--- config.mk ---
export PLATFORM = asap7
export DESIGN_NAME = traffic_phase_arbiter
export DESIGN_NICKNAME = d
export VERILOG_FILES = /design/src/rtl/traffic_phase_arbiter.sv
export SDC_FILE = /design/constraint.sdc
export NUM_CORES = 1
export LEC_CHECK = 0
export ABC_AREA = 1
export BUFFER_PORTS_ARGS = -buffer_cell BUFx2_ASAP7_75t_R
export CAP_MARGIN = 15
export CORE_UTILIZATION = 40
export CORNER = TC
export DETAILED_ROUTE_END_ITERATION = 6
export RECOVER_POWER = 25
export SLEW_MARGIN = 40
export SYNTH_ARGS = -nofsm -noshare
export SYNTH_HDL_FRONTEND = slang
export SYNTH_SLANG_ARGS = --single-unit
--- constraint.sdc ---
# times in ps, capacitances in fF
create_clock -name clk -period 364 [get_ports clk]
set_input_delay 36.4 -clock clk [delete_from_list [all_inputs] [get_ports clk]]
set_output_delay 36.4 -clock clk [all_outputs]
set_load 2 [all_outputs]
--- src/rtl/traffic_phase_arbiter.sv ---
// Demand-actuated green-phase scheduler for a 4-way intersection (N/W/S/E), round-robin with emergency preemption.
// Latency: a decision taken in a cycle takes effect on the next rising edge; lamps decode registered state only.
// Backpressure: none; car requests are latched until served, emergency requests must be held by their source.
module traffic_phase_arbiter #(
  parameter int unsigned MIN_GREEN = 8,
  parameter int unsigned MAX_GREEN = 40,
  parameter int unsigned YELLOW_T  = 4,
  parameter int unsigned ALLRED_T  = 2,
  parameter int unsigned CNT_W     = 8
) (
  input  logic       clk,
  input  logic       rst,
  input  logic [3:0] car_sense,
  input  logic [3:0] emerg_req,
  output logic [2:0] north_light,
  output logic [2:0] west_light,
  output logic [2:0] south_light,
  output logic [2:0] east_light,
  output logic [1:0] active_dir,
  output logic [1:0] phase,
  output logic       preempt_active
);

  typedef enum logic [1:0] {
    ST_ALL_RED = 2'd0,
    ST_GREEN   = 2'd1,
    ST_YELLOW  = 2'd2
  } state_e;

  // Timer values at which each phase may end (timer counts from 0 at entry).
  localparam logic [CNT_W-1:0] ALLRED_LAST = CNT_W'(ALLRED_T - 1);
  localparam logic [CNT_W-1:0] MIN_LAST    = CNT_W'(MIN_GREEN - 1);
  localparam logic [CNT_W-1:0] MAX_LAST    = CNT_W'(MAX_GREEN - 1);
  localparam logic [CNT_W-1:0] YELLOW_LAST = CNT_W'(YELLOW_T - 1);
  localparam logic [CNT_W-1:0] TIMER_SAT   = {CNT_W{1'b1}};

  localparam logic [2:0] LAMP_RED    = 3'b100;
  localparam logic [2:0] LAMP_YELLOW = 3'b010;
  localparam logic [2:0] LAMP_GREEN  = 3'b001;

  state_e           state_q, state_d;
  logic [CNT_W-1:0] timer_q, timer_d;
  logic [3:0]       req_latch_q, req_latch_d;
  logic [1:0]       active_dir_q, active_dir_d;
  logic [1:0]       last_grant_q, last_grant_d;
  logic             preempt_q, preempt_d;

  logic [3:0]       active_mask;
  logic [3:0]       green_mask;
  logic [3:0]       pending;
  logic [3:0]       other_emerg;
  logic [CNT_W-1:0] timer_inc;
  logic [1:0]       emerg_idx;
  logic [1:0]       rr_idx;
  logic [1:0]       rr_cand;
  logic             rr_found;
  logic             grant;
  logic [2:0]       active_lamp;

  // State register: every piece of state, synchronously reset.
  always_ff @(posedge clk) begin
    if (rst) begin
      state_q      <= ST_ALL_RED;
      timer_q      <= '0;
      req_latch_q  <= 4'b0000;
      active_dir_q <= 2'd0;
      last_grant_q <= 2'd3;
      preempt_q    <= 1'b0;
    end else begin
      state_q      <= state_d;
      timer_q      <= timer_d;
      req_latch_q  <= req_latch_d;
      active_dir_q <= active_dir_d;
      last_grant_q <= last_grant_d;
      preempt_q    <= preempt_d;
    end
  end

  // Demand picture: pending requests (active green masked), lowest emergency, round-robin pick.
  always_comb begin
    active_mask = 4'b0001 << active_dir_q;
    green_mask  = (state_q == ST_GREEN) ? active_mask : 4'b0000;
    pending     = (req_latch_q | car_sense) & ~green_mask;
    other_emerg = emerg_req & ~active_mask;
    timer_inc   = (timer_q == TIMER_SAT) ? timer_q : timer_q + 1'b1;

    // Scan downward so the lowest-index requester is the last (winning) assignment.
    emerg_idx = 2'd0;
    for (int i = 3; i >= 0; i--) begin
      if (emerg_req[i]) emerg_idx = 2'(i);
    end

    // Search starts one past the last grant and wraps, so the last grantee is checked last.
    rr_found = 1'b0;
    rr_idx   = last_grant_q;
    rr_cand  = last_grant_q;
    for (int k = 1; k <= 4; k++) begin
      rr_cand = last_grant_q + 2'(k);
      if (!rr_found && pending[rr_cand]) begin
        rr_found = 1'b1;
        rr_idx   = rr_cand;
      end
    end
  end

  // Next-state logic: phase sequencing, timer, grant bookkeeping and request latches.
  always_comb begin
    state_d      = state_q;
    timer_d      = timer_inc;
    active_dir_d = active_dir_q;
    last_grant_d = last_grant_q;
    preempt_d    = preempt_q;
    grant        = 1'b0;

    case (state_q)
      ST_ALL_RED: begin
        if (timer_q >= ALLRED_LAST) begin
          if (|emerg_req) begin
            grant        = 1'b1;
            active_dir_d = emerg_idx;
            preempt_d    = 1'b1;
          end else if (rr_found) begin
            grant        = 1'b1;
            active_dir_d = rr_idx;
            preempt_d    = 1'b0;
          end
        end
        if (grant) begin
          state_d      = ST_GREEN;
          timer_d      = '0;
          last_grant_d = active_dir_d;
        end
      end
      ST_GREEN: begin
        if (|other_emerg) begin
          state_d = ST_YELLOW;
          timer_d = '0;
        end else if (emerg_req[active_dir_q]) begin
          state_d = ST_GREEN;
        end else if ((timer_q >= MIN_LAST) && (|pending) &&
                     (!car_sense[active_dir_q] || (timer_q >= MAX_LAST))) begin
          state_d = ST_YELLOW;
          timer_d = '0;
        end
      end
      ST_YELLOW: begin
        if (timer_q >= YELLOW_LAST) begin
          state_d = ST_ALL_RED;
          timer_d = '0;
        end
      end
      default: begin
        state_d = ST_ALL_RED;
        timer_d = '0;
      end
    endcase

    // Latch arrivals on non-green approaches; the approach being granted drops its latch.
    req_latch_d = req_latch_q | (car_sense & ~green_mask);
    if (grant) req_latch_d = req_latch_d & ~(4'b0001 << active_dir_d);
  end

  // Output decode from registered state only: one lamp bus may be non-red, the rest stay red.
  always_comb begin
    case (state_q)
      ST_GREEN:  active_lamp = LAMP_GREEN;
      ST_YELLOW: active_lamp = LAMP_YELLOW;
      default:   active_lamp = LAMP_RED;
    endcase
    north_light = LAMP_RED;
    west_light  = LAMP_RED;
    south_light = LAMP_RED;
    east_light  = LAMP_RED;
    case (active_dir_q)
      2'd0:    north_light = active_lamp;
      2'd1:    west_light  = active_lamp;
      2'd2:    south_light = active_lamp;
      default: east_light  = active_lamp;
    endcase
    active_dir     = active_dir_q;
    phase          = state_q;
    preempt_active = preempt_q;
  end

endmodule

--- asap7_excerpts/config.mk ---
# Some lines of asap7/config.mk
# A value set with ?= is a default, which the design's own settings replace.
export DONT_USE_CELLS          = *x1p*_ASAP7* *xp*_ASAP7*
export DONT_USE_CELLS          += SDF* ICG*
export IO_PLACER_H             ?= M4
export IO_PLACER_V             ?= M5
export PLACE_DENSITY ?= 0.60
export MIN_ROUTING_LAYER       ?= M2
export MIN_CLK_ROUTING_LAYER   ?= M4
export MAX_ROUTING_LAYER       ?= M7
--- asap7_excerpts/tech.lef ---
# Some lines of asap7/lef/asap7_tech_1x_201209.lef
LAYER M1
  TYPE ROUTING ;
  DIRECTION VERTICAL ;
  PITCH 0.036 ;
  WIDTH 0.018 ;
END M1
LAYER M2
  TYPE ROUTING ;
  DIRECTION HORIZONTAL ;
  WIDTH 0.018 ;
  PITCH 0.045 0.036 ;
END M2
LAYER M3
  TYPE ROUTING ;
  DIRECTION VERTICAL ;
  PITCH 0.036 ;
  WIDTH 0.018 ;
END M3
LAYER M4
  TYPE ROUTING ;
  DIRECTION HORIZONTAL ;
  PITCH 0.048 ;
  WIDTH 0.024 ;
END M4
LAYER M5
  TYPE ROUTING ;
  DIRECTION VERTICAL ;
  PITCH 0.048 ;
  WIDTH 0.024 ;
END M5
LAYER M6
  TYPE ROUTING ;
  DIRECTION HORIZONTAL ;
  PITCH 0.064 ;
  WIDTH 0.032 ;
END M6
LAYER M7
  TYPE ROUTING ;
  DIRECTION VERTICAL ;
  PITCH 0.064 ;
  WIDTH 0.032 ;
  TYPE ROUTING ;
  DIRECTION VERTICAL ;
END M7
# Some lines of asap7/lef/asap7sc7p5t_28_R_1x_220121a.lef
SITE asap7sc7p5t
  CLASS CORE ;
  SIZE 0.054 BY 0.270 ;
END asap7sc7p5t
--- asap7_excerpts/setRC.tcl ---
# Some lines of asap7/setRC.tcl
# kohm/um and fF/um, for estimates until the routed wires are extracted.
set_layer_rc -layer M2 -resistance 4.62311E-02 -capacitance 1.84542E-01
set_layer_rc -layer M3 -resistance 3.63251E-02 -capacitance 1.53955E-01
set_layer_rc -layer M4 -resistance 2.03083E-02 -capacitance 1.89434E-01
set_layer_rc -layer M5 -resistance 1.93005E-02 -capacitance 1.71593E-01
set_layer_rc -layer M6 -resistance 1.18619E-02 -capacitance 1.76146E-01
set_layer_rc -layer M7 -resistance 1.25311E-02 -capacitance 1.47030E-01
set_wire_rc -signal -resistance 3.23151E-02 -capacitance 1.73323E-01
set_wire_rc -clock -resistance 5.13971E-02 -capacitance 1.44549E-01
--- asap7_excerpts/cells.lib ---
/* Excerpt of the cell library that the flow read, with its values unchanged. It holds, for a
   selection of cell families, the type with the most instances after synthesis (run 1). It also
   covers part of the worst setup path after layout (run 1). Some of that path's arcs have their
   delay table, with only the index points near the path's slews and loads. Units and nominal
   conditions, the same in each file, are given once. Other cells, attributes and tables are
   omitted. */
/* asap7/lib/NLDM/asap7sc7p5t_AO_RVT_TT_nldm_211120.lib.gz */
library (asap7sc7p5t_AO_RVT_TT_nldm_211120) {
  delay_model : table_lookup;
  capacitive_load_unit (1,ff);
  leakage_power_unit : "1pW";
  time_unit : "1ps";
  voltage_unit : "1V";
  nom_temperature : 25;
  nom_voltage : 0.7;
  operating_conditions (PVT_0P7V_25C) {
    process : 1;
    temperature : 25;
    voltage : 0.7;
  }
  lu_table_template (delay_template_7x7_x1) {
    variable_1 : input_net_transition;
    variable_2 : total_output_net_capacitance;
  }
  cell (AO21x2_ASAP7_75t_R) {
    area : 0.10206;
    pin (Y) {
      direction : output;
      function : "(A1 * A2) + (B)";
      timing () {
        related_pin : "A1";
        timing_sense : positive_unate;
        timing_type : combinational;
        cell_fall (delay_template_7x7_x1) {
          index_1 ("10, 20");
          index_2 ("1.44, 2.88");
          values ( \
            "25.6917, 29.1681", \
            "28.9825, 32.4551" \
          );
        }
      }
    }
    pin (A1) {
      direction : input;
      capacitance : 0.556339;
      rise_capacitance : 0.556339;
      fall_capacitance : 0.548766;
    }
    pin (A2) {
      direction : input;
      capacitance : 0.5718;
      rise_capacitance : 0.5718;
      fall_capacitance : 0.571398;
    }
    pin (B) {
      direction : input;
      capacitance : 0.572446;
      rise_capacitance : 0.565206;
      fall_capacitance : 0.572446;
    }
  }
}
/* asap7/lib/NLDM/asap7sc7p5t_INVBUF_RVT_TT_nldm_220122.lib.gz */
library (asap7sc7p5t_INVBUF_RVT_TT_nldm_211120) {
  lu_table_template (delay_template_7x7_x1) {
    variable_1 : input_net_transition;
    variable_2 : total_output_net_capacitance;
  }
  cell (BUFx3_ASAP7_75t_R) {
    area : 0.08748;
    pin (Y) {
      direction : output;
      function : "A";
      timing () {
        related_pin : "A";
        timing_sense : positive_unate;
        timing_type : combinational;
        cell_rise (delay_template_7x7_x1) {
          index_1 ("5, 10, 20, 40");
          index_2 ("5.76, 11.52");
          values ( \
            "21.9643, 29.8402", \
            "23.7218, 31.6066", \
            "26.961, 34.7612", \
            "32.3295, 40.228" \
          );
        }
      }
    }
    pin (A) {
      direction : input;
      capacitance : 0.62959;
      rise_capacitance : 0.62959;
      fall_capacitance : 0.629566;
    }
  }
  cell (INVx1_ASAP7_75t_R) {
    area : 0.04374;
    leakage_power () {
      value : 51.1588;
    }
    pin (Y) {
      direction : output;
      function : "!A";
    }
    pin (A) {
      direction : input;
      capacitance : 0.619928;
      rise_capacitance : 0.619928;
      fall_capacitance : 0.619647;
    }
  }
  cell (INVx5_ASAP7_75t_R) {
    area : 0.10206;
    pin (Y) {
      direction : output;
      function : "!A";
      timing () {
        related_pin : "A";
        timing_sense : negative_unate;
        timing_type : combinational;
        cell_fall (delay_template_7x7_x1) {
          index_1 ("10, 20, 40");
          index_2 ("2.88, 5.76, 11.52, 23.04");
          values ( \
            "6.9175, 9.04748, 12.8291, 20.3205", \
            "8.99907, 11.9048, 16.3926, 24.0205", \
            "11.7272, 15.7942, 21.9666, 31.1393" \
          );
        }
      }
    }
    pin (A) {
      direction : input;
      capacitance : 2.90749;
      rise_capacitance : 2.90695;
      fall_capacitance : 2.90749;
    }
  }
}
/* asap7/lib/NLDM/asap7sc7p5t_OA_RVT_TT_nldm_211120.lib.gz */
library (asap7sc7p5t_OA_RVT_TT_nldm_211120) {
  cell (OAI21x1_ASAP7_75t_R) {
    area : 0.11664;
    leakage_power () {
      value : 140.085;
    }
    pin (Y) {
      direction : output;
      function : "(!A1 * !A2) + (!B)";
    }
    pin (A1) {
      direction : input;
      capacitance : 1.1124;
      rise_capacitance : 1.1124;
      fall_capacitance : 1.09705;
    }
    pin (A2) {
      direction : input;
      capacitance : 0.952497;
      rise_capacitance : 0.952497;
      fall_capacitance : 0.952422;
    }
    pin (B) {
      direction : input;
      capacitance : 1.25069;
      rise_capacitance : 1.24855;
      fall_capacitance : 1.25069;
    }
  }
}
/* asap7/lib/NLDM/asap7sc7p5t_SEQ_RVT_TT_nldm_220123.lib */
library (asap7sc7p5t_SEQ_RVT_TT_nldm_220123) {
  lu_table_template (delay_template_7x7) {
    variable_1 : input_net_transition;
    variable_2 : total_output_net_capacitance;
  }
  cell (DFFHQNx1_ASAP7_75t_R) {
    area : 0.2916;
    leakage_power () {
      value : 229.737;
    }
    pin (QN) {
      direction : output;
      function : "IQN";
      timing () {
        related_pin : "CLK";
        timing_sense : non_unate;
        timing_type : rising_edge;
        cell_rise (delay_template_7x7) {
          index_1 ("20, 40");
          index_2 ("0.72, 1.44");
          values ( \
            "51.8696, 56.7494", \
            "57.2704, 62.1524" \
          );
        }
      }
    }
    pin (CLK) {
      direction : input;
      capacitance : 0.474736;
      rise_capacitance : 0.474467;
      fall_capacitance : 0.474736;
    }
    pin (D) {
      direction : input;
      capacitance : 0.558822;
      rise_capacitance : 0.558822;
      fall_capacitance : 0.555706;
    }
    ff (IQN,IQNN) {
      clocked_on : "CLK";
      next_state : "!D";
    }
  }
}
/* asap7/lib/NLDM/asap7sc7p5t_SIMPLE_RVT_TT_nldm_211120.lib.gz */
library (asap7sc7p5t_SIMPLE_RVT_TT_nldm_211120) {
  lu_table_template (delay_template_7x7_x1) {
    variable_1 : input_net_transition;
    variable_2 : total_output_net_capacitance;
  }
  cell (NAND2x1_ASAP7_75t_R) {
    area : 0.08748;
    leakage_power () {
      value : 91.2355;
    }
    pin (Y) {
      direction : output;
      function : "(!A) + (!B)";
      timing () {
        related_pin : "B";
        timing_sense : negative_unate;
        timing_type : combinational;
        cell_fall (delay_template_7x7_x1) {
          index_1 ("20, 40, 80");
          index_2 ("0.72, 1.44, 2.88");
          values ( \
            "10.2158, 13.1088, 17.7457", \
            "12.9037, 16.8992, 23.1671", \
            "15.9811, 21.3879, 30.0204" \
          );
        }
      }
    }
    pin (A) {
      direction : input;
      capacitance : 0.990183;
      rise_capacitance : 0.990183;
      fall_capacitance : 0.953971;
    }
    pin (B) {
      direction : input;
      capacitance : 0.990331;
      rise_capacitance : 0.988843;
      fall_capacitance : 0.990331;
    }
  }
  cell (NOR2x1_ASAP7_75t_R) {
    area : 0.08748;
    leakage_power () {
      value : 82.0628;
    }
    pin (Y) {
      direction : output;
      function : "(!A * !B)";
    }
    pin (A) {
      direction : input;
      capacitance : 1.00136;
      rise_capacitance : 0.963743;
      fall_capacitance : 1.00136;
    }
    pin (B) {
      direction : input;
      capacitance : 1.01718;
      rise_capacitance : 1.01718;
      fall_capacitance : 1.01471;
    }
  }
  cell (NOR2x2_ASAP7_75t_R) {
    area : 0.1458;
    pin (Y) {
      direction : output;
      function : "(!A * !B)";
      timing () {
        related_pin : "A";
        timing_sense : negative_unate;
        timing_type : combinational;
        cell_fall (delay_template_7x7_x1) {
          index_1 ("20, 40, 80");
          index_2 ("5.76, 11.52");
          values ( \
            "21.2654, 30.7164", \
            "27.9938, 37.7915", \
            "37.7358, 50.7992" \
          );
        }
      }
    }
    pin (A) {
      direction : input;
      capacitance : 1.93079;
      rise_capacitance : 1.86264;
      fall_capacitance : 1.93079;
    }
    pin (B) {
      direction : input;
      capacitance : 2.05083;
      rise_capacitance : 2.05083;
      fall_capacitance : 2.04352;
    }
  }
}
== Cells and area after synthesis (run 1), for the excerpt's cell types ==
Instances and area
  NOR2x1: number 38, total area 3.324 µm²
  INVx1: number 33, total area 1.443 µm²
  NAND2x1: number 24, total area 2.100 µm²
  DFFHQNx1: number 19, total area 5.540 µm²
  OAI21x1: number 19, total area 2.216 µm²
  NOR2x2: number 4, total area 0.583 µm²
  INVx5: number 2, total area 0.204 µm²
  AO21x2: number 1, total area 0.102 µm²
  other types (20): number 97, total area 10.585 µm²
  total: number 237, total area 26.098 µm²

== Slew, load and delay along the final worst setup path (run 1) ==
Extracted parasitics: loads include the wires, and delays are computed at the effective capacitance, not at the whole load.
Launch
  path kind: flip-flop to flip-flop
  launch clock arrival: 46.2 ps
Arc by arc
  DFFHQNx1: arc CLK->QN, edge in and out rise->rise, input wire delay 0.0 ps, input transition 33.6 ps, load capacitance 0.73 fF, arc delay 55.6 ps
  BUFx3: arc A->Y, edge in and out rise->rise, input wire delay 0.1 ps, input transition 17.6 ps, load capacitance 9.65 fF, arc delay 31.1 ps
  INVx5: arc A->Y, edge in and out rise->fall, input wire delay 0.3 ps, input transition 33.5 ps, load capacitance 7.60 fF, arc delay 16.0 ps
  NAND2x2: arc A->Y, edge in and out fall->rise, input wire delay 1.0 ps, input transition 19.6 ps, load capacitance 3.15 fF, arc delay 19.0 ps
  NOR2x2: arc A->Y, edge in and out rise->fall, input wire delay 0.2 ps, input transition 22.0 ps, load capacitance 7.19 fF, arc delay 23.6 ps
  NOR2x2: arc B->Y, edge in and out fall->rise, input wire delay 1.6 ps, input transition 36.2 ps, load capacitance 2.00 fF, arc delay 16.9 ps
  INVx2: arc A->Y, edge in and out rise->fall, input wire delay 0.1 ps, input transition 20.3 ps, load capacitance 1.25 fF, arc delay 9.2 ps
  NAND3x1: arc C->Y, edge in and out fall->rise, input wire delay 0.1 ps, input transition 9.3 ps, load capacitance 2.45 fF, arc delay 23.0 ps
  INVx2: arc A->Y, edge in and out rise->fall, input wire delay 0.1 ps, input transition 33.6 ps, load capacitance 2.83 fF, arc delay 15.6 ps
  NAND2x2: arc B->Y, edge in and out fall->rise, input wire delay 0.2 ps, input transition 17.6 ps, load capacitance 3.01 fF, arc delay 16.2 ps
  NAND2x1: arc B->Y, edge in and out rise->fall, input wire delay 0.3 ps, input transition 27.1 ps, load capacitance 0.99 fF, arc delay 12.4 ps
  AO21x2: arc A1->Y, edge in and out fall->fall, input wire delay 0.2 ps, input transition 14.1 ps, load capacitance 2.88 fF, arc delay 30.4 ps
  OAI21x1: arc A1->Y, edge in and out fall->rise, input wire delay 0.1 ps, input transition 16.3 ps, load capacitance 9.64 fF, arc delay 47.5 ps
  NOR2x1: arc B->Y, edge in and out rise->fall, input wire delay 2.5 ps, input transition 93.9 ps, load capacitance 0.60 fF, arc delay 20.3 ps
End of the path
  data arrival time: 389.8 ps
  data required time: 405.8 ps
  slack: 16.0 ps

==> results of run 1 <==
-- worst max-delay path by stage --
| stage | depth (start not counted) | end | from | slack (ps) |
|---|---|---|---|---|
| global placement | 13 | last_grant_q[0] | phase[0] | 8 |
| detailed placement | 13 | last_grant_q[0] | phase[0] | 8 |
| global route | 14 | last_grant_q[0] | active_dir[0] | 2 |
| floorplan | 13 | last_grant_q[0] | phase[1] | 29 |
| CTS | 13 | last_grant_q[0] | phase[0] | 4 |
| finish | 13 | timer_q[6] | active_dir[1] | 16 |
-- layer usage --
| metal | GRT usage | wire length [um] |
|---|---|---|
| M3 | 0.131 | 247 |
| M2 | 0.157 | 212 |
| M7 | 0 | 0 |
| M4 | 0.0130 | 48 |
| M6 | 0 | 0 |
| M5 | 0.0182 | 14 |
-- worst register-to-register path, stage by stage (launching register included) --
cell,delay [ps]
DFFHQNx1_ASAP7_75t_R,56
BUFx3_ASAP7_75t_R,31
INVx5_ASAP7_75t_R,16
NAND2x2_ASAP7_75t_R,20
NOR2x2_ASAP7_75t_R,24
NOR2x2_ASAP7_75t_R,19
INVx2_ASAP7_75t_R,9
NAND3x1_ASAP7_75t_R,23
INVx2_ASAP7_75t_R,16
NAND2x2_ASAP7_75t_R,16
NAND2x1_ASAP7_75t_R,13
AO21x2_ASAP7_75t_R,31
OAI21x1_ASAP7_75t_R,48
NOR2x1_ASAP7_75t_R,23
-- layout by cell type, fill, tap and decap left out --
master,netlist,layout
XNOR2x2_ASAP7_75t_R,1,1
NAND2x2_ASAP7_75t_R,6,6
INVx2_ASAP7_75t_R,6,6
NAND2x1_ASAP7_75t_R,24,24
AND3x1_ASAP7_75t_R,5,5
AOI211x1_ASAP7_75t_R,3,3
OAI21x1_ASAP7_75t_R,19,19
AO22x1_ASAP7_75t_R,2,2
AO21x2_ASAP7_75t_R,1,1
NOR2x1_ASAP7_75t_R,38,35
OA211x2_ASAP7_75t_R,2,2
BUFx3_ASAP7_75t_R,0,10
INVx1_ASAP7_75t_R,33,33
NAND3x1_ASAP7_75t_R,4,4
NOR2x2_ASAP7_75t_R,4,7
AND2x2_ASAP7_75t_R,15,15
OR2x2_ASAP7_75t_R,1,1
AND5x1_ASAP7_75t_R,1,1
DFFHQNx1_ASAP7_75t_R,19,18
OR3x1_ASAP7_75t_R,2,2
BUFx2_ASAP7_75t_R,1,30
AO21x1_ASAP7_75t_R,12,12
AOI21x1_ASAP7_75t_R,18,18
XOR2x2_ASAP7_75t_R,1,1
DFFHQNx2_ASAP7_75t_R,0,1
INVx4_ASAP7_75t_R,1,1
INVx5_ASAP7_75t_R,2,2
AOI22x1_ASAP7_75t_R,4,4
OA21x2_ASAP7_75t_R,9,9
-- cells in the mapped netlist, drive strengths merged --
cell	count	area share
INV	42	0.080
AOI21	18	0.080
AND5	1	0.0045
OA21	9	0.035
OAI21	19	0.085
AOI211	3	0.020
OA211	2	0.0089
NAND2	30	0.11
DFFHQN	19	0.21
BUF	4	0.020
NAND3	4	0.025
AND2	15	0.050
OR3	2	0.0067
NOR2	42	0.15
AND3	5	0.017
AOI22	4	0.022
AO22	2	0.010
XNOR2	1	0.0061
XOR2	1	0.0061
AO21	13	0.044
OR2	1	0.0034
-- registers in the layout, summed over array words and instances (netlist names) --
signal          count
active_dir          2
req_latch_q         4
timer_q             8
phase               2
last_grant_q        2
preempt_active      1
-- through the flow --
| stage | util | std cells |
|---|---|---|
| 2_1_floorplan | - | 237 |
| 3_3_place_gp | 0.476 | 326 |
| 3_5_place_dp | 0.476 | 326 |
| 4_1_cts | 0.480 | 330 |
| 5_1_grt | 0.485 | 331 |
| 6_report | 0.485 | 331 |
-- layout make-up --
type,count,area [sq um]
fill,370,32.5
multi-input combinational,172,18.1
sequential,19,5.55
timing repair buffer,36,2.77
inverter,42,2.08
tap,58,1.69
clock buffer,4,0.292
-- power groups by stage --
stage	clock, W	combinational [W]	sequential, W
finish	0.0000302	0.000337	0.000101
global route	0.0000329	0.000354	0.000102
CTS	0.0000312	0.000332	0.000101
detailed placement	0	0.000331	0.000105
global placement	0	0.000331	0.000105
floorplan	0	0.000282	0.000105
-- what timing repair did --
action                                  4_1_cts  5_1_grt
gates resized for setup                       0        4
endpoints found under the setup margin        0        5
setup buffers                                 0        1
-- kinds of logic after synthesis --
group / Yosys count
simple gates: 100
compound gates: 70
buf+inv: 46
flops: 19
xor+xnor: 2
==> results.txt, run 1 <==
----------------------------------------------------
[Outcome]
  Status ... complete, no violations

[Power and ir drop]
  Maximum vdd drop ... 0.00233 V
  Overall power after layout ... 0.000468 W
  Clock group share of total power ... 0.065
  Cell internal power dissipation ... 0.000225 W
  Fraction of power consumed by combinational cells ... 0.719
  Switching pwr ... 0.000243 W
  Seq pwr share ... 0.216
  Switch share ... 0.520
  Power density over cell area ... 15300 nW/um^2
  Leakage power of the design ... 26.3 nW

[STA]
  Post-route setup slack ... 16.0 ps
  Final critical-path required period ... 348 ps
  Crit share post-route ... 0.956
  Number of pins with negative max-slew slack in the final report ... 0
  Total Negative Setup Slacks ... 0 ps
  Slew headroom ... 0.706
  Actual transition at the worst max-transition pin ... 93.9 ps
  Number of hold violations in the final report ... 0
  Clock Skews ... 4.45 ps
  Setup repair after global routing missed its margin ... no
  Final-report setup violation count ... 0
  Highest clock rate ... 2.87 GHz
  Final hold slack ... 8.81 ps

[Route]
  Routed wire length per instance ... 1.58 um
  Vias/cell ... 6.00
  DRC Markers ... 0
  Total Routed Length ... 523 um
  Final antenna-violating net count ... 0
  Number of search-and-repair iterations in the first detailed-routing pass ... 4
  Iter 0 DRT Violations ... 30
  Via count ... 1987

[Floorplan]
  Horizontal die dimension ... 10.1 um
  Placeable core region ... 63.0 sq um
  Boundary Pins ... 27
  Height of the chip ... 10.1 um
  Die outline area ... 102 sq um
  Num rows ... 29
  Initial standard-cell utilization of the core ... 0.414

[Synthesis]
  Count of state elements after synthesis ... 19
  Adder-cell share of the synthesized area ... 0
  Share of synthesized area occupied by flip-flops and latches ... 0.212
  Average cell area after synthesis ... 0.110 sq um
  Count of mapped cells out of synthesis ... 237
  Synthesized net count ... 247
  Cell area after synthesis ... 26.1 sq um
  Synth warn ... 1
  Number of different library cells in the post-synthesis netlist ... 28
  Dominant combinational cell family by area after synthesis ... simple AND/OR/NAND/NOR gates
  Xor/xnor cell area share of the yosys netlist ... 0.0123
  Share of the synthesized area in compound gates (AO/OA/AOI/OAI) ... 0.306
  Fraction of the mapped netlist area in simple logic gates ... 0.370

[Place]
  Worst slack, placed ... 8.22 ps
  Placed instance area ... 30.0 sq um
  Number of port buffers ... 26
  DPL Wire Length ... 440 um
  Final weighted congestion in routability-driven placement ... 0.573

[Cells and area]
  Share of post-route cells with drive strength above 1 ... 0.341
  Post-route standard cell area excluding fillers ... 30.5 sq um
  Number of antenna repair diodes ... 0
  Synth-to-Final Area Change ... 17.0%
  Number of nets in the finished design ... 284

[Global routing]
  GRT Resource Usage Total ... 0.0661
  Number of global-route vias before repair ... 1864
  Wire length of the first global-routing pass ... 857 um
  Total congestion overflow after global routing ... 0
  Maximum number of pins on one net before global-route repair ... 11

[Min path]
  Instance count along the most critical hold path ... 2
  Worst Hold Class ... in2reg
  Worst hold path startpoint ... rst
  Hold Crit Endpoint ... phase[1]

[Setup path]
  Worst-case register-to-register setup slack ... 16 ps
  Cell-by-cell listing of the critical path ... BUFx3 -> INVx5 -> NAND2x2 -> NOR2x2 -> NOR2x2 -> INVx2 -> NAND3x1 -> INVx2 -> NAND2x2 -> NAND2x1 -> AO21x2 -> OAI21x1 -> NOR2x1
  Kind of capture point of the worst setup path ... register
  Critical path peak fanout ... 8
  Crit Reg-Reg Startpoint ... active_dir[1]
  R2R Path End ... timer_q[6]
  Delay of the slowest cell on the worst path ... 56 ps
  Number of cell instances on the worst register-to-register path ... 13
  Critical Path AT ... 390 ps
  Number of buffers and inverters on the critical path ... 4
  Cell class contributing the biggest share of worst-path delay ... simple AND/OR/NAND/NOR gates
  Cell with the biggest individual delay on the critical path ... DFFHQNx1_ASAP7_75t_R
  Critical path data required time ... 406 ps
  Worst Setup Path Type ... reg2reg
  Critical path launch point type ... register

[Clock network]
  CTS hold repair buffers ... 0
  Htree depth ... 1
  Library cell used as clock root buffer ... BUFx2_ASAP7_75t_R
  Number of buffers on the longest clock path ... 2
  Number of buffers created by CTS ... 3
  Clock tree from TritonCTS ... done
  Clock tree sinks ... 19
  Register clock-pin slew on the reported worst setup and hold paths ... 34 ps
  Skew-Pair Late Insertion Delay ... 47 ps

[Job]
  Max-capacitance violation count ... 0

----------------------------------------------------
Power figures use the tool's default switching activity.
==> run 2: changes to the inputs <==
ABC_AREA = unset   (was 1)
PLACE_DENSITY = 0.7   (was unset)
clock period = 430 ps   (was 364 ps; I/O delays follow)
==> run 2 against run 1 <==
  * Critical path depth decreased by 5
  * Register-to-register slack gained 21 ps
  * Highest routed layer unchanged
  * Sequential cell count unchanged
  * Cell count decreased by 18%
  * Combinational power shrank 45%
  * Synthesized area down 12%
  * Critical endpoint is now req_latch_q[3]
==> results.txt, run 2 <==
----------------------------------------------------
[Outcome]
  Status ... complete, no violations

[Clock network]
  Skew-Pair Late Insertion Delay ... 47 ps (about the same)
  Library cell used as clock root buffer ... BUFx2_ASAP7_75t_R
  Clock tree from TritonCTS ... done
  Register clock-pin slew on the reported worst setup and hold paths ... 35 ps (+2 ps)
  Number of buffers on the longest clock path ... 2 (unchanged)
  Count of cells resized by post-cts repair ... 0 (unchanged)
  Number of buffers created by CTS ... 3 (unchanged)
  Clock tree sinks ... 19 (unchanged)
  Htree depth ... 1 (unchanged)
  CTS hold repair buffers ... 0 (unchanged)
  Setup bufs post-CTS ... 0 (unchanged)

[Setup path]
  Critical path peak fanout ... 9 (+1)
  Worst setup path startpoint ... active_dir[1]
  Critical Path AT ... 442 ps (+53 ps)
  Cell with the biggest individual delay on the critical path ... DFFHQNx1_ASAP7_75t_R
  Critical path data required time ... 480 ps (+74 ps)
  Critical path launch point type ... register
  Kind of capture point of the worst setup path ... register
  Cell-by-cell listing of the critical path ... INVx1 -> OR4x2 -> INVx5 -> OA211x2 -> OAI22x1 -> OR5x1 -> AO32x2 -> OA211x2
  Delay of the slowest cell on the worst path ... 86 ps (+30 ps)
  Crit Reg-Reg Startpoint ... active_dir[1]
  Worst Setup Path Type ... reg2reg
  Number of buffers and inverters on the critical path ... 2 (-2)
  Cell repeated most along the worst path ... OA211x2_ASAP7_75t_R
  Cell class contributing the biggest share of worst-path delay ... compound AO/OA/AOI/OAI gates

[Route]
  Via count ... 1884 (-5.2%)
  Vias/cell ... 6.90 (+15%)
  DRC Markers ... 0 (unchanged)
  Routed wire length per instance ... 1.79 um (+13%)
  Number of search-and-repair iterations in the first detailed-routing pass ... 2 (-2)
  Final antenna-violating net count ... 0 (unchanged)
  Total Routed Length ... 489 um (-6.5%)
  Iter 0 DRT Violations ... 41 (+37%)

[Synthesis]
  Count of state elements after synthesis ... 19 (unchanged)
  Number of different library cells in the post-synthesis netlist ... 41 (+46%)
  Synth top area cells ... DFFHQNx1_ASAP7_75t_R (24%), AND2x2_ASAP7_75t_R (6.1%), AOI211x1_ASAP7_75t_R (6.1%)
  Fraction of post-synthesis cell area in the top cell type by area ... 0.241 (+0.0290)
  Cell accounting for the most synthesized area ... DFFHQNx1_ASAP7_75t_R
  Synthesized net count ... 201 (-19%)
  Count of mapped cells out of synthesis ... 191 (-19%)
  Average cell area after synthesis ... 0.120 sq um (+9.2%)
  Async set-reset flop share out of synthesis ... 0 (unchanged)
  Primary flip-flop cell chosen by synthesis mapping ... DFFHQNx1_ASAP7_75t_R
  Leading cell type by number of instances after synthesis ... INVx1_ASAP7_75t_R
  Synth warn ... 1 (unchanged)
  Most used standard cells in the synthesized netlist ... INVx1_ASAP7_75t_R (20), DFFHQNx1_ASAP7_75t_R (19), AND2x2_ASAP7_75t_R (16)
  Share of synthesized area occupied by flip-flops and latches ... 0.241 (+0.0290)
  Cell area after synthesis ... 23.0 sq um (-12%)

[Cells and area]
  Number of antenna repair diodes ... 0 (unchanged)
  Share of post-route cells with drive strength above 1 ... 0.402 (+0.0612)
  Most common library cell in the layout ignoring fill and taps ... BUFx2_ASAP7_75t_R
  Regs by FF count ... timer_q x8, req_latch_q x4
  Synth-to-Final Area Change ... 14.6%
  Max reg flops ... 8 (unchanged)
  Register name with the most flops ... timer_q
  Number of fill cells in the layout ... 305 (-18%)
  Number of nets in the finished design ... 230 (-19%)
  Post-route standard cell area excluding fillers ... 26.3 sq um (-14%)
  Commonest cells after routing, fill and taps aside ... BUFx2_ASAP7_75t_R (30), INVx1_ASAP7_75t_R (22), DFFHQNx1_ASAP7_75t_R (19)

[Global routing]
  Total congestion overflow after global routing ... 0 (unchanged)
  GRT Resource Usage Total ... 0.0692 (+0.00309)
  Wire length of the first global-routing pass ... 798 um (-6.9%)
  Number of global-route vias before repair ... 1763 (-5.4%)
  Maximum number of pins on one net before global-route repair ... 12 (+1)

[STA]
  Final critical-path required period ... 393 ps (+44.8 ps)
  Clock Skews ... 3.73 ps (-0.720 ps)
  Final hold slack ... 18.4 ps (+9.64 ps)
  Final-report setup violation count ... 0 (unchanged)
  Number of hold violations in the final report ... 0 (unchanged)
  Setup repair after global routing missed its margin ... no
  Total Negative Setup Slacks ... 0 ps (unchanged)
  Crit share post-route ... 0.913 (-0.0427)
  Highest clock rate ... 2.55 GHz (-11%)
  Slew headroom ... 0.743 (+0.0363)
  Actual transition at the worst max-transition pin ... 82.3 ps (-11.6 ps)
  Post-route setup slack ... 37.2 ps (+21.2 ps)
  Number of pins with negative max-slew slack in the final report ... 0 (unchanged)

[Floorplan]
  Height of the chip ... 9.58 um (-5.0%)
  Num rows ... 27 (-6.9%)
  Horizontal die dimension ... 9.58 um (-5.0%)
  Placeable core region ... 54.7 sq um (-13%)
  Initial standard-cell utilization of the core ... 0.420 (+0.00540)
  Boundary Pins ... 27 (unchanged)
  Die outline area ... 91.7 sq um (-9.7%)

[Job]
  Max-capacitance violation count ... 0 (unchanged)

[Place]
  Worst slack, placed ... 55.7 ps (+47.5 ps)
  Placed instance area ... 26.0 sq um (-13%)
  Final weighted congestion in routability-driven placement ... 0.497 (-13%)
  DPL Wire Length ... 382 um (-13%)
  Number of port buffers ... 26 (unchanged)

[Min path]
  Worst hold path startpoint ... rst
  Worst Hold Class ... in2reg

[Power and ir drop]
  Overall power after layout ... 0.000311 W (-34%)
  Power density over cell area ... 11800 nW/um^2 (-23%)
  Leakage power of the design ... 22.7 nW (-14%)
  Maximum vdd drop ... 0.00222 V (-4.7%)

----------------------------------------------------
==> run 2: cell count changes after synthesis, moves of 6 or more <==
cell	before	now
NAND2x1_ASAP7_75t_R	24	13
OAI21x1_ASAP7_75t_R	19	4
INVx1_ASAP7_75t_R	33	20
OA211x2_ASAP7_75t_R	2	9
NAND2x2_ASAP7_75t_R	6	0
OR3x1_ASAP7_75t_R	2	8
AOI21x1_ASAP7_75t_R	18	6
NOR2x1_ASAP7_75t_R	38	9
==> run 2: worst paths after layout <==
kind | end | slack (ps) | depth (start not counted)
setup / recovery | req_latch_q[3] | 37 | 8
hold reg to reg | req_latch_q[0] | 62 | 1
setup reg to reg | req_latch_q[3] | 37 | 8
hold / removal | req_latch_q[2] | 18 | 2
==> run 2: final cells by class <==
| class | instances | area, sq um | share of cell area |
|---|---|---|---|
| multi-input combinational | 140 | 15.3 | 0.581 |
| sequential | 19 | 5.54 | 0.211 |
| tap | 54 | 1.57 | 0.0598 |
| timing repair buffer | 31 | 2.32 | 0.0881 |
| inverter | 25 | 1.18 | 0.0449 |
| clock buffer | 4 | 0.423 | 0.0161 |
==> run 2: kinds of logic after synthesis <==
family	Yosys count	share of synthesized area
AO/OA/AOI/OAI	60	0.332
AND/OR/NAND/NOR	79	0.326
flip-flops	19	0.241
buffers and inverters	32	0.0933
XOR/XNOR	1	0.00698
==> run 2: report_power, final <==
| group | switching [W] | internal [W] |
|---|---|---|
| Clock | 0.0000174 | 0.0000169 |
| Combinational | 0.000102 | 0.0000841 |
| Sequential | 0.0000153 | 0.0000753 |
==> run 2: layer usage <==
metal / up-vias / global-route usage / wire (um)
M1: 748 / - / -
M2: 1027 / 0.141 / 179
M3: 85 / 0.149 / 257
M4: 24 / 0.0205 / 31
M5: 0 / 0.0238 / 21
M6: 0 / 0 / 0
M7: - / 0 / 0
==> run 2: metrics by stage <==
stage,cells,utilization
4_1_cts,273,0.483
3_3_place_gp,269,0.475
5_1_grt,273,0.481
2_1_floorplan,191,-
6_report,273,0.481
3_5_place_dp,269,0.475
==> run 3: changes to the inputs <==
CORE_ASPECT_RATIO = 1.75   (was unset)
==> run 3 against run 2 <==
  * Clock power grew 2%
  * Sequential share of layout area shrank 0.34 points
  * Worst setup slack lost 10 ps
  * First-iteration DRC count shrank 32%
  * Utilization grew 0.45 points
  * Hold slack lost 3.5 ps
  * Cell count grew 6.2%
  * Largest cell class unchanged
  * Critical path type unchanged
  * Total power grew 0.29%
==> results.txt, run 3 (synthesis results as in run 2) <==
----------------------------------------------------
[Power and ir drop]
  Overall power after layout ... 0.000312 W (+0.29%)
  Clock group share of total power ... 0.113 (+0.003)
  Cell internal power dissipation ... 0.000175 W (-0.62%)
  Maximum vdd drop ... 0.00427 V (+92%)
  Fraction of power consumed by combinational cells ... 0.594 (-0.004)
  Power density over cell area ... 11700 nW/um^2 (-1.4%)
  Switch share ... 0.439 (+0.00513)
  Switching pwr ... 0.000137 W (+1.5%)
  Leakage power of the design ... 22.5 nW (-0.60%)
  Seq pwr share ... 0.294 (+0.003)

[Clock network]
  Setup bufs post-CTS ... 0 (unchanged)
  Clock tree from TritonCTS ... done
  Htree depth ... 1 (unchanged)
  Count of cells resized by post-cts repair ... 0 (unchanged)
  Clock tree sinks ... 19 (unchanged)
  Number of buffers on the longest clock path ... 2 (unchanged)
  Skew-Pair Late Insertion Delay ... 48 ps (about the same)
  Library cell used as clock root buffer ... BUFx2_ASAP7_75t_R
  Number of buffers created by CTS ... 3 (unchanged)
  Register clock-pin slew on the reported worst setup and hold paths ... 38 ps (+2 ps)
  CTS hold repair buffers ... 0 (unchanged)

[STA]
  Slew headroom ... 0.749 (+0.00578)
  Number of pins with negative max-slew slack in the final report ... 0 (unchanged)
  Post-route setup slack ... 27.3 ps (-9.95 ps)
  Crit share post-route ... 0.937 (+0.0231)
  Total Negative Setup Slacks ... 0 ps (unchanged)
  Final critical-path required period ... 403 ps (+9.95 ps)
  Final-report setup violation count ... 0 (unchanged)
  Actual transition at the worst max-transition pin ... 80.5 ps (-1.85 ps)
  Clock Skews ... 4.56 ps (+0.836 ps)
  Number of hold violations in the final report ... 0 (unchanged)
  Highest clock rate ... 2.48 GHz (-2.5%)
  Setup repair after global routing missed its margin ... no

[Cells and area]
  Most common library cell in the layout ignoring fill and taps ... BUFx2_ASAP7_75t_R
  Regs by FF count ... timer_q x8, req_latch_q x4
  Synth-to-Final Area Change ... 16.5%
  Share of the core filled with cells in the final layout ... 0.485 (+0.00450)
  Share of post-route cells with drive strength above 1 ... 0.394 (-0.00733)
  Number of antenna repair diodes ... 0 (unchanged)
  Register name with the most flops ... timer_q
  Number of nets in the finished design ... 229 (-0.43%)
  Max reg flops ... 8 (unchanged)
  Number of fill cells in the layout ... 312 (+2.3%)
  Commonest cells after routing, fill and taps aside ... BUFx2_ASAP7_75t_R (29), INVx1_ASAP7_75t_R (23), DFFHQNx1_ASAP7_75t_R (19)

[Route]
  Length of routed M4 wiring ... 22 um (-29%)
  Total Routed Length ... 527 um (+7.8%)
  Wire length on M3 ... 330 um (+28%)
  Vias/cell ... 6.49 (-6.0%)
  Final antenna-violating net count ... 0 (unchanged)
  Number of search-and-repair iterations in the first detailed-routing pass ... 4 (+2)
  Wire length on M2 ... 151 um (-16%)
  Routed wire length per instance ... 1.82 um (+1.5%)
  Via count ... 1881 (-0.16%)
  Iter 0 DRT Violations ... 28 (-32%)
  DRC Markers ... 0 (unchanged)

[Place]
  Worst slack, placed ... 49.1 ps (-6.63 ps)
  Number of port buffers ... 26 (unchanged)
  DPL Wire Length ... 436 um (+14%)
  Final weighted congestion in routability-driven placement ... 0.533 (+7.2%)

[Setup path]
  Cell-by-cell listing of the critical path ... INVx1 -> OR4x2 -> INVx5 -> OA211x2 -> OAI22x1 -> OR5x1 -> AO32x2 -> OA211x2
  Cell repeated most along the worst path ... OA211x2_ASAP7_75t_R
  Critical path data required time ... 478 ps (-2 ps)
  Critical path peak fanout ... 9 (unchanged)
  Delay of the slowest cell on the worst path ... 89 ps (+4 ps)
  Cell with the biggest individual delay on the critical path ... DFFHQNx1_ASAP7_75t_R
  Critical Path AT ... 450 ps (+8 ps)
  Kind of capture point of the worst setup path ... register
  Worst Setup Path Type ... reg2reg
  Critical path launch point type ... register

[Global routing]
  Maximum number of pins on one net before global-route repair ... 12 (unchanged)
  Number of global-route vias before repair ... 1765 (+0.11%)
  Wire length of the first global-routing pass ... 831 um (+4.1%)
  GRT Resource Usage Total ... 0.0696 (+0.000315)
  Total congestion overflow after global routing ... 0 (unchanged)

[Outcome]
  Status ... complete, no violations

[Floorplan]
  Boundary Pins ... 27 (unchanged)
  Initial standard-cell utilization of the core ... 0.417 (-0.00299)
  Placeable core region ... 55.1 sq um (+0.72%)
  Horizontal die dimension ... 7.73 um (-19%)
  Height of the chip ... 12.0 um (+26%)
  Num rows ... 36 (+33%)
  Die outline area ... 92.9 sq um (+1.3%)

[Min path]
  Worst Hold Class ... in2reg

[Job]
  Max-capacitance violation count ... 0 (unchanged)

----------------------------------------------------
## run 3: cell count changes in the layout (fill, tap and decap cells not counted)
cell / before / now
BUFx2_ASAP7_75t_R: 30 / 29
INVx2_ASAP7_75t_R: 2 / 1
INVx1_ASAP7_75t_R: 22 / 23
## run 3: critical path, delay by kind of cell, from the launching register on
| kind | cells | cell delay, ps |
|---|---|---|
| simple gates | 2 | 122 |
| buf+inv | 2 | 62 |
| flops | 1 | 89 |
| compound gates | 4 | 125 |
## run 3: worst paths after layout
kind | start | to | slack, ps | depth (start not counted)
worst max-delay path | active_dir[1] | req_latch_q[3] | 27 | 8
worst min-delay path | rst | req_latch_q[2] | 15 | 2
worst max register to register | active_dir[1] | req_latch_q[3] | 27 | 8
worst min register to register | req_latch_q[0] | req_latch_q[0] | 61 | 1
## run 3: area by class of cell
type	instances	area (sq um)	share of cell area
sequential	19	5.54	0.207
timing repair buffer	30	2.25	0.0839
multi-input combinational	140	15.3	0.571
clock buffer	4	0.423	0.0158
tap	72	2.10	0.0785
inverter	25	1.17	0.0436
## run 3: per-layer routing
metal  share of wire  global-route usage  vias up
M7                 0                   0        -
M6                 0                   0        0
M5             0.042              0.0236        0
M4             0.042              0.0113       25
M3              0.63               0.178       88
M2              0.29               0.114     1022
M1                 -                   -      746
## run 3: power groups by stage
stage	Clock (W)	Combinational (W)	Sequential, W
3_3_place_gp	0	0.000185	0.0000952
5_1_grt	0.0000363	0.000193	0.0000928
3_5_place_dp	0	0.000185	0.0000952
2_1_floorplan	0	0.000163	0.0000890
6_report	0.0000351	0.000185	0.0000916
4_1_cts	0.0000350	0.000185	0.0000926
## run 3: stage by stage
stage / hold WS [ps] / instances / cell area (sq um)
2_1_floorplan: 57.4 / 191 / 23.0
3_3_place_gp: 60.1 / 286 / 26.4
3_5_place_dp: 60.1 / 286 / 26.4
4_1_cts: 14.6 / 290 / 26.8
5_1_grt: 15.0 / 290 / 26.8
6_report: 15.0 / 290 / 26.8
